<file path="src/rtl/bus_matrix_pkg.sv">
// Shared definitions for bus_matrix: controller state encoding and slave-index field.
package bus_matrix_pkg;

  typedef enum logic [1:0] {
    ST_IDLE   = 2'd0,
    ST_ACCESS = 2'd1,
    ST_RESP   = 2'd2
  } state_t;

  // Slave index is taken from the top SIDX_W address bits.
  localparam int SIDX_W = 4;

endpackage

</file>
<file path="src/rtl/bus_matrix_rr_arbiter.sv">
// Combinational winner select: first requester at/after ptr (mode=1) or lowest index (mode=0).
module rr_arbiter #(
  parameter int N  = 4,
  parameter int PW = 2
) (
  input  logic [N-1:0]  req,
  input  logic [PW-1:0] ptr,
  input  logic          mode,
  output logic [N-1:0]  gnt
);

  logic found;

  always_comb begin
    gnt   = '0;
    found = 1'b0;
    for (int i = 0; i < N; i++) begin
      for (int j = 0; j < N; j++) begin
        if (!found && req[j] && (j == (((mode ? int'(ptr) : 0) + i) % N))) begin
          gnt[j] = 1'b1;
          found  = 1'b1;
        end
      end
    end
  end

endmodule

</file>
<file path="src/rtl/bus_matrix.sv">
// Shared-bus matrix: arbitrates masters in IDLE, runs one slave access (with timeout), returns a one-cycle response.
module bus_matrix
  import bus_matrix_pkg::*;
#(
  parameter int MST_NUM = 4,
  parameter int SLV_NUM = 8,
  parameter int AW      = 32,
  parameter int DW      = 32,
  parameter int RR_EN   = 1,
  parameter int TIMEOUT = 255
) (
  input  logic                  clk,
  input  logic                  rst_n,
  input  logic [MST_NUM-1:0]    m_req_i,
  input  logic [MST_NUM-1:0]    m_we_i,
  input  logic [MST_NUM*AW-1:0] m_addr_i,
  input  logic [MST_NUM*DW-1:0] m_wdata_i,
  output logic [MST_NUM-1:0]    m_gnt_o,
  output logic [MST_NUM-1:0]    m_rvalid_o,
  output logic [DW-1:0]         m_rdata_o,
  output logic                  m_err_o,
  output logic [SLV_NUM-1:0]    s_sel_o,
  output logic                  s_we_o,
  output logic [AW-1:0]         s_addr_o,
  output logic [DW-1:0]         s_wdata_o,
  input  logic [SLV_NUM*DW-1:0] s_rdata_i,
  input  logic [SLV_NUM-1:0]    s_ready_i
);

  localparam int PW = (MST_NUM > 1) ? $clog2(MST_NUM) : 1;
  localparam logic [SIDX_W:0] SLV_LIM = (SIDX_W+1)'(SLV_NUM);

  state_t            state, state_nxt;
  logic [PW-1:0]     ptr, win;
  logic              first_r, we_r, mapped_r, err_r;
  logic [AW-1:0]     addr_r;
  logic [DW-1:0]     wdata_r, rdata_r;
  logic [SIDX_W-1:0] sidx_r;
  logic [15:0]       wait_cnt;

  logic [MST_NUM-1:0] arb_gnt;
  logic [PW-1:0]      arb_idx;
  logic               arb_we;
  logic [AW-1:0]      arb_addr;
  logic [DW-1:0]      arb_wdata;
  logic [SIDX_W-1:0]  req_sidx;
  logic               req_mapped;
  logic               sel_ready;
  logic [DW-1:0]      sel_rdata;
  logic               timeout_hit;

  rr_arbiter #(.N(MST_NUM), .PW(PW)) u_arb (
    .req  (m_req_i),
    .ptr  (ptr),
    .mode (RR_EN != 0),
    .gnt  (arb_gnt)
  );

  always_comb begin
    arb_idx   = '0;
    arb_we    = 1'b0;
    arb_addr  = '0;
    arb_wdata = '0;
    for (int j = 0; j < MST_NUM; j++) begin
      if (arb_gnt[j]) begin
        arb_idx   = PW'(j);
        arb_we    = m_we_i[j];
        arb_addr  = m_addr_i[j*AW +: AW];
        arb_wdata = m_wdata_i[j*DW +: DW];
      end
    end
  end

  assign req_sidx    = arb_addr[AW-1 -: SIDX_W];
  assign req_mapped  = ({1'b0, req_sidx} < SLV_LIM);
  assign timeout_hit = (wait_cnt == 16'(TIMEOUT - 1));

  always_comb begin
    sel_ready = 1'b0;
    sel_rdata = '0;
    for (int s = 0; s < SLV_NUM; s++) begin
      if (sidx_r == SIDX_W'(s)) begin
        sel_ready = s_ready_i[s];
        sel_rdata = s_rdata_i[s*DW +: DW];
      end
    end
  end

  always_ff @(posedge clk or negedge rst_n) begin
    if (!rst_n) state <= ST_IDLE;
    else        state <= state_nxt;
  end

  always_comb begin
    state_nxt = state;
    case (state)
      ST_IDLE:   if (|m_req_i) state_nxt = ST_ACCESS;
      ST_ACCESS: if (!mapped_r || sel_ready || timeout_hit) state_nxt = ST_RESP;
      ST_RESP:   state_nxt = ST_IDLE;
      default:   state_nxt = ST_IDLE;
    endcase
  end

  always_ff @(posedge clk or negedge rst_n) begin
    if (!rst_n) begin
      ptr      <= '0;
      win      <= '0;
      first_r  <= 1'b0;
      we_r     <= 1'b0;
      addr_r   <= '0;
      wdata_r  <= '0;
      sidx_r   <= '0;
      mapped_r <= 1'b0;
      wait_cnt <= '0;
      rdata_r  <= '0;
      err_r    <= 1'b0;
    end else begin
      first_r <= 1'b0;
      case (state)
        ST_IDLE: if (|m_req_i) begin
          win      <= arb_idx;
          we_r     <= arb_we;
          addr_r   <= arb_addr;
          wdata_r  <= arb_wdata;
          sidx_r   <= req_sidx;
          mapped_r <= req_mapped;
          first_r  <= 1'b1;
          wait_cnt <= '0;
        end
        ST_ACCESS: begin
          // Ready beats timeout when both land in the same cycle.
          if (!mapped_r) begin
            err_r   <= 1'b1;
            rdata_r <= '0;
          end else if (sel_ready) begin
            err_r   <= 1'b0;
            rdata_r <= sel_rdata;
          end else if (timeout_hit) begin
            err_r   <= 1'b1;
            rdata_r <= '0;
          end else begin
            wait_cnt <= wait_cnt + 16'd1;
          end
        end
        ST_RESP: if (RR_EN != 0) ptr <= (win == PW'(MST_NUM - 1)) ? '0 : win + 1'b1;
        default: ;
      endcase
    end
  end

  always_comb begin
    m_gnt_o    = '0;
    m_rvalid_o = '0;
    m_rdata_o  = '0;
    m_err_o    = 1'b0;
    s_sel_o    = '0;
    s_we_o     = 1'b0;
    s_addr_o   = '0;
    s_wdata_o  = '0;
    for (int j = 0; j < MST_NUM; j++) begin
      if (win == PW'(j)) begin
        m_gnt_o[j]    = (state == ST_ACCESS) && first_r;
        m_rvalid_o[j] = (state == ST_RESP);
      end
    end
    for (int s = 0; s < SLV_NUM; s++) begin
      if (sidx_r == SIDX_W'(s)) s_sel_o[s] = (state == ST_ACCESS) && mapped_r;
    end
    if (state == ST_ACCESS && mapped_r) begin
      s_we_o    = we_r;
      s_addr_o  = addr_r;
      s_wdata_o = wdata_r;
    end
    if (state == ST_RESP) begin
      m_rdata_o = rdata_r;
      m_err_o   = err_r;
    end
  end

endmodule

</file>
<file path="config.mk">
export PLATFORM = ihp-sg13g2
export DESIGN_NAME = bus_matrix
export DESIGN_NICKNAME = d
export VERILOG_FILES = /design/src/rtl/bus_matrix_pkg.sv /design/src/rtl/bus_matrix_rr_arbiter.sv /design/src/rtl/bus_matrix.sv
export SDC_FILE = /design/constraint.sdc
export NUM_CORES = 1
export LEC_CHECK = 0
export BUFFER_PORTS_ARGS = -buffer_cell sg13g2_buf_2
export CORE_ASPECT_RATIO = 0.6
export CORE_UTILIZATION = 27
export DETAILED_ROUTE_END_ITERATION = 10
export PLACE_DENSITY = 0.54
export SLEW_MARGIN = 10
export SYNTH_ARGS = -nofsm -noshare
export SYNTH_HDL_FRONTEND = slang
export SYNTH_SLANG_ARGS = --single-unit
</file>
<file path="constraint.sdc">
create_clock -name clk -period 1.77 [get_ports clk]
set_input_delay 0.0885 -clock clk [delete_from_list [all_inputs] [get_ports clk]]
set_output_delay 0.0885 -clock clk [all_outputs]
set_load 0.02 [all_outputs]
</file>
# Word level (Yosys, flattened, before mapping)
# Index checks and enable logic that the tools add are counted.
# totals
ff_bits	126
inputBits	530
output_inout_bits	114
word_cells	218
# classes
add_sub_neg	5
order_cmp	1
n_eq_ne	31
n_mux	99
bitwise	3
n_reduce_logical	67
# ops
cell	n
two-way mux 32 bit	22
zero test 32 bit	4
two-way mux 1 bit	66
two-way mux 16 bit	4
logical AND 1 bit	33
case mux 16 bit (2 select lines)	1
equality test 3 bit, first input constant	6
adder 16 x 1 -> 16 bit, second input constant	1
equality test 16 x 8 -> 1 bit, second input constant	1
equality test 4 x 3 -> 1 bit, second input constant	4
zero test 1 bit	16
two-way mux 2 bit	5
!= test 2 bit, second input constant	5
equality test 2 x 3 -> 1 bit, first input constant	3
equality test 4 x 2 -> 1 bit, second input constant	2
equality test 2 bit, second input constant	3
AND reduction 2 bit	3
OR reduction 2 bit	3
AND reduction 5 bit	1
adder 2 x 1 -> 2 bit, second input constant	2
adder 2 bit, second input constant	2
equality test 2 x 1 -> 1 bit, second input constant	2
equality test 2 bit, first input constant	2
equality test 4 x 1 -> 1 bit, second input constant	1
10 further kinds	14

# Longest topological paths before layout
# logic_depth
ltp_word	65
depth_mapped	10

# Hierarchy
# Synthesis repeated with hierarchy kept, for this count alone.
# hier_totals
cells_unflattened	1088
hier_area_um2	16039.3
# modules_own_cells
mod	instances	cells_each	area_per_inst_um2
bus_matrix	1	1041	15571.1
rr_arbiter	1	47	468.1

# Worst setup path before layout
# OpenSTA, ideal clock, no wires.
# synth_timing
path_kind	flip-flop to flip-flop
start	register, netlist name addr_r[29]
end	register rdata_r[21]
setup_time_ns	0.130
t_arrival_ns	1.125
required_ns	1.640
path_slack_ns	0.515
stages_incl_launch_ff	11
path_buffers	4
period_less_slack_ns	1.255
cell_sequence	dfrbpq_1 > buf_8 > and2_1 > buf_4 > a22oi_1 > nand4_1 > a221oi_1 > buf_8 > buf_16 > nand2_2 > o21ai_1
# synth_lines
item	line	text
end signal: assignment	bus_matrix.sv:137	rdata_r <= sel_rdata;
end: declaration	bus_matrix.sv:37	logic [DW-1:0] wdata_r, rdata_r;

==> results.yml <==
run_status:
  status: "finished with violations"
  violations: "max-fanout violations"
timing:
  drv_fanout: 1
  relSlewSlack_pct: 85.2
  setup_tns_ns: 0
  fin_crit_sh_pct: 92.6
  min_period_ns: 1.64
  grt_setup_unrepaired: "false"
  slew_viol_final: 0
  fmax_mhz: 610
  setup_viol: 0
  hold_viol: 0
  skew_ns: 0.0160
  hold_ws_ns: 0.0534
  tightest_slew_ns: 0.372
clock_network:
  clkSlewWorstSetupHoldPaths_ns: 0.02
  cts_tree: "built"
  clock_path_buffers: 3
  cts_root_buffer: "buf_16"
  cts_setup_buffers: 0
  insertion_delay_ns: 0.30
  htree_levels: 5
  cts_sinks: 122
  numCtsBuffers: 49
logic_synthesis:
  synthTopCellsByCount: "nand2_1 (156), and2_1 (125), dfrbpq_1 (122), a22oi_1 (116), mux2_1 (113)"
  ys_ff_latch: 122
  yosys.area.top_type: "dfrbpq_1"
  synth_cell_type_count: 34
  yosys-top-cells-area: "dfrbpq_1 (36%), mux2_1 (12%), a22oi_1 (7.5%)"
  yosysMostFrequentCell: "nand2_1"
  seq_area_frac_synth_pct: 35.6
  syn_nets: 1685
  synthFlopType: "dfrbpq_1"
  synth.cell_area_sq_mm: 0.0168
  ys.warnings.count: 1
  syn_inst: 1155
  syn_avg_cell_area_sq_um: 14.6
  yosys.area.top_type_share_pct: 35.6
routing:
  drc_errors: 0
  post_drt_wl_per_cell_um: 38.5
  via_count: 11512
  ant_nets: 0
  first_pass_iters: 4
  drtIter0Drc: 672
  vias_per_cell: 5.97
  finalWirelength_um: 74300
power_and_ir_drop:
  power_leakage_nw: 2380
  ir_worst_vdd_mv: 15.1
  power_mw: 18.8
  power_density_mw_per_mm2: 740
floorplanning:
  boundaryPins: 644
  tap_cells: 0
  core_sq_mm: 0.0608
  dieWidth_um: 357
  dieArea_sq_mm: 0.0815
  die_y_um: 228
  rows: 50
  start_util_pct: 27.7
critical_path:
  start_kind: "flip-flop"
  cp-end-kind: "primary output"
  cpLargestDelayFamily: "buffers and inverters"
  worstPathArrival_ns: 1.55
  cp_common_cell: "buf_1"
  crit_required_ns: 1.68
  slowest_delay_ns: 0.27
  path_cells: "nor2b_1, buf_1, nor2b_2, buf_1, and2_1, buf_2"
  worst-r2r-setup-slack_ns: 0.14
  crit_fanout: 8
  path_class: "reg2out"
  slowest_stage: "dfrbpq_1"
  path_buf_inv: 3
grt:
  grt_pass1_wl_um: 101000
  antenna_found_initial: 0
  grt_util_metal4_pct: 0.0422
  grt_overflow: 0
  grt_pass1_vias: 12041
  top_usage_layer: "Metal2"
  metal2_usage_pct: 25.9
  grt.total_usage_pct: 11.4
  gr-usage-metal3_pct: 20.0
  grt_max_degree: 17
finish:
  nNetsFinal: 2454
  syn2layout_area_growth_pct: 51.0
  design_area_sq_mm: 0.0254
  diodes: 0
  drive_gt1_share_pct: 40.0
placement:
  routabilityCongestion: 0.622
  place_area_sq_mm: 0.0231
  dp_hpwl_um: 65400
  port_buffers: 643
min_path:
  hp-class: "in2reg"
run:
  drv_cap: 0
==> sequential cells by signal, summed over array words and instances, names as in the netlist <==
name,cells
err_r,1
state,2
mapped_r,1
we_r,1
wdata_r,32
first_r,1
wait_cnt,16
addr_r,32
rdata_r,32
win,2
ptr,2
==> cell type report <==
class                      count  area [sq um]
clock buffer                  49          2220
clock inverter                 6          32.7
fill                        3955         35400
inverter                      25           138
multi-input combinational    898          9590
sequential                   122          5980
timing repair buffer         828          7430
==> worst min-delay path, delay by kind of cell <==
family | cells | cell delay [ns]
AO/OA/AOI/OAI | 2 | 0.14
buffers and inverters | 1 | 0.05
==> routing by layer <==
metal	share of wire, %	wire length (um)
Metal5	0.60	445
Metal4	2.4	1800
Metal3	46	34300
Metal2	51	37800
==> path summary, 6_finish.rpt <==
| check | start | endpoint | depth (start not counted) |
|---|---|---|---|
| worst max-delay path | addr_r[29] | s_sel_o[3] | 6 |
| worst min-delay path | s_rdata_i[118] | rdata_r[22] | 3 |
| worst max register to register | addr_r[30] | err_r | 9 |
| worst min register to register | rdata_r[18] | rdata_r[18] | 2 |
| max in group asynchronous | rst_n | wait_cnt[15] | 4 |
| min in group asynchronous | rst_n | wait_cnt[11] | 1 |
==> power breakdown <==
| part | internal (mW) | switching, mW | total, mW |
|---|---|---|---|
| clock network | 4.01 | 1.32 | 5.33 |
| logic | 3.36 | 4.30 | 7.65 |
| registers | 5.32 | 0.497 | 5.81 |
| total | 12.7 | 6.11 | 18.8 |
==> metrics by stage <==
stage / setup WS [ns] / cells / utilization (%)
5_1_grt: 0.0128 / 1928 / 41.8
3_3_place_gp: 0.228 / 1872 / 38.0
3_5_place_dp: 0.182 / 1872 / 38.0
2_1_floorplan: 0.515 / 1155 / -
6_report: 0.130 / 1928 / 41.8
4_1_cts: 0.0559 / 1928 / 41.7
==> cell usage in the layout, fill, tap and decap left out, types with 2 or more instances in the layout <==
master	count
nand2_2	30
and2_1	125
o21ai_1	71
a22oi_1	116
buf_16	49
or3_1	8
buf_4	6
buf_1	141
nand2b_1	10
inv_1	30
or2_1	2
a21oi_1	57
nand3_1	78
nor3_1	12
nor2_1	43
mux2_1	113
nor2b_1	18
nand2_1	156
buf_2	671
a221oi_1	33
a21oi_2	2
nand4_1	4
dfrbpq_1	122
mux4_1	8
nor4_1	4
nor2b_2	2
buf_8	9
==> cell families (layout without fill, tap and decap cells) <==
group / after synthesis / count (layout) / synth area share (%)
AND/OR/NAND/NOR: 497 / 497 / 25.5
AO/OA/AOI/OAI: 280 / 280 / 17.5
buffers and inverters: 135 / 908 / 7.45
flip-flops: 122 / 122 / 35.6
multiplexers: 121 / 121 / 14.0
==> timing repair <==
item,CTS,global route
hold endpoints to repair,1,0
gates resized for setup,1,4
pin swaps,0,0
setup endpoints to repair,6,17
hold buffers,1,0
No activity file was read; power rests on OpenSTA's default activity.
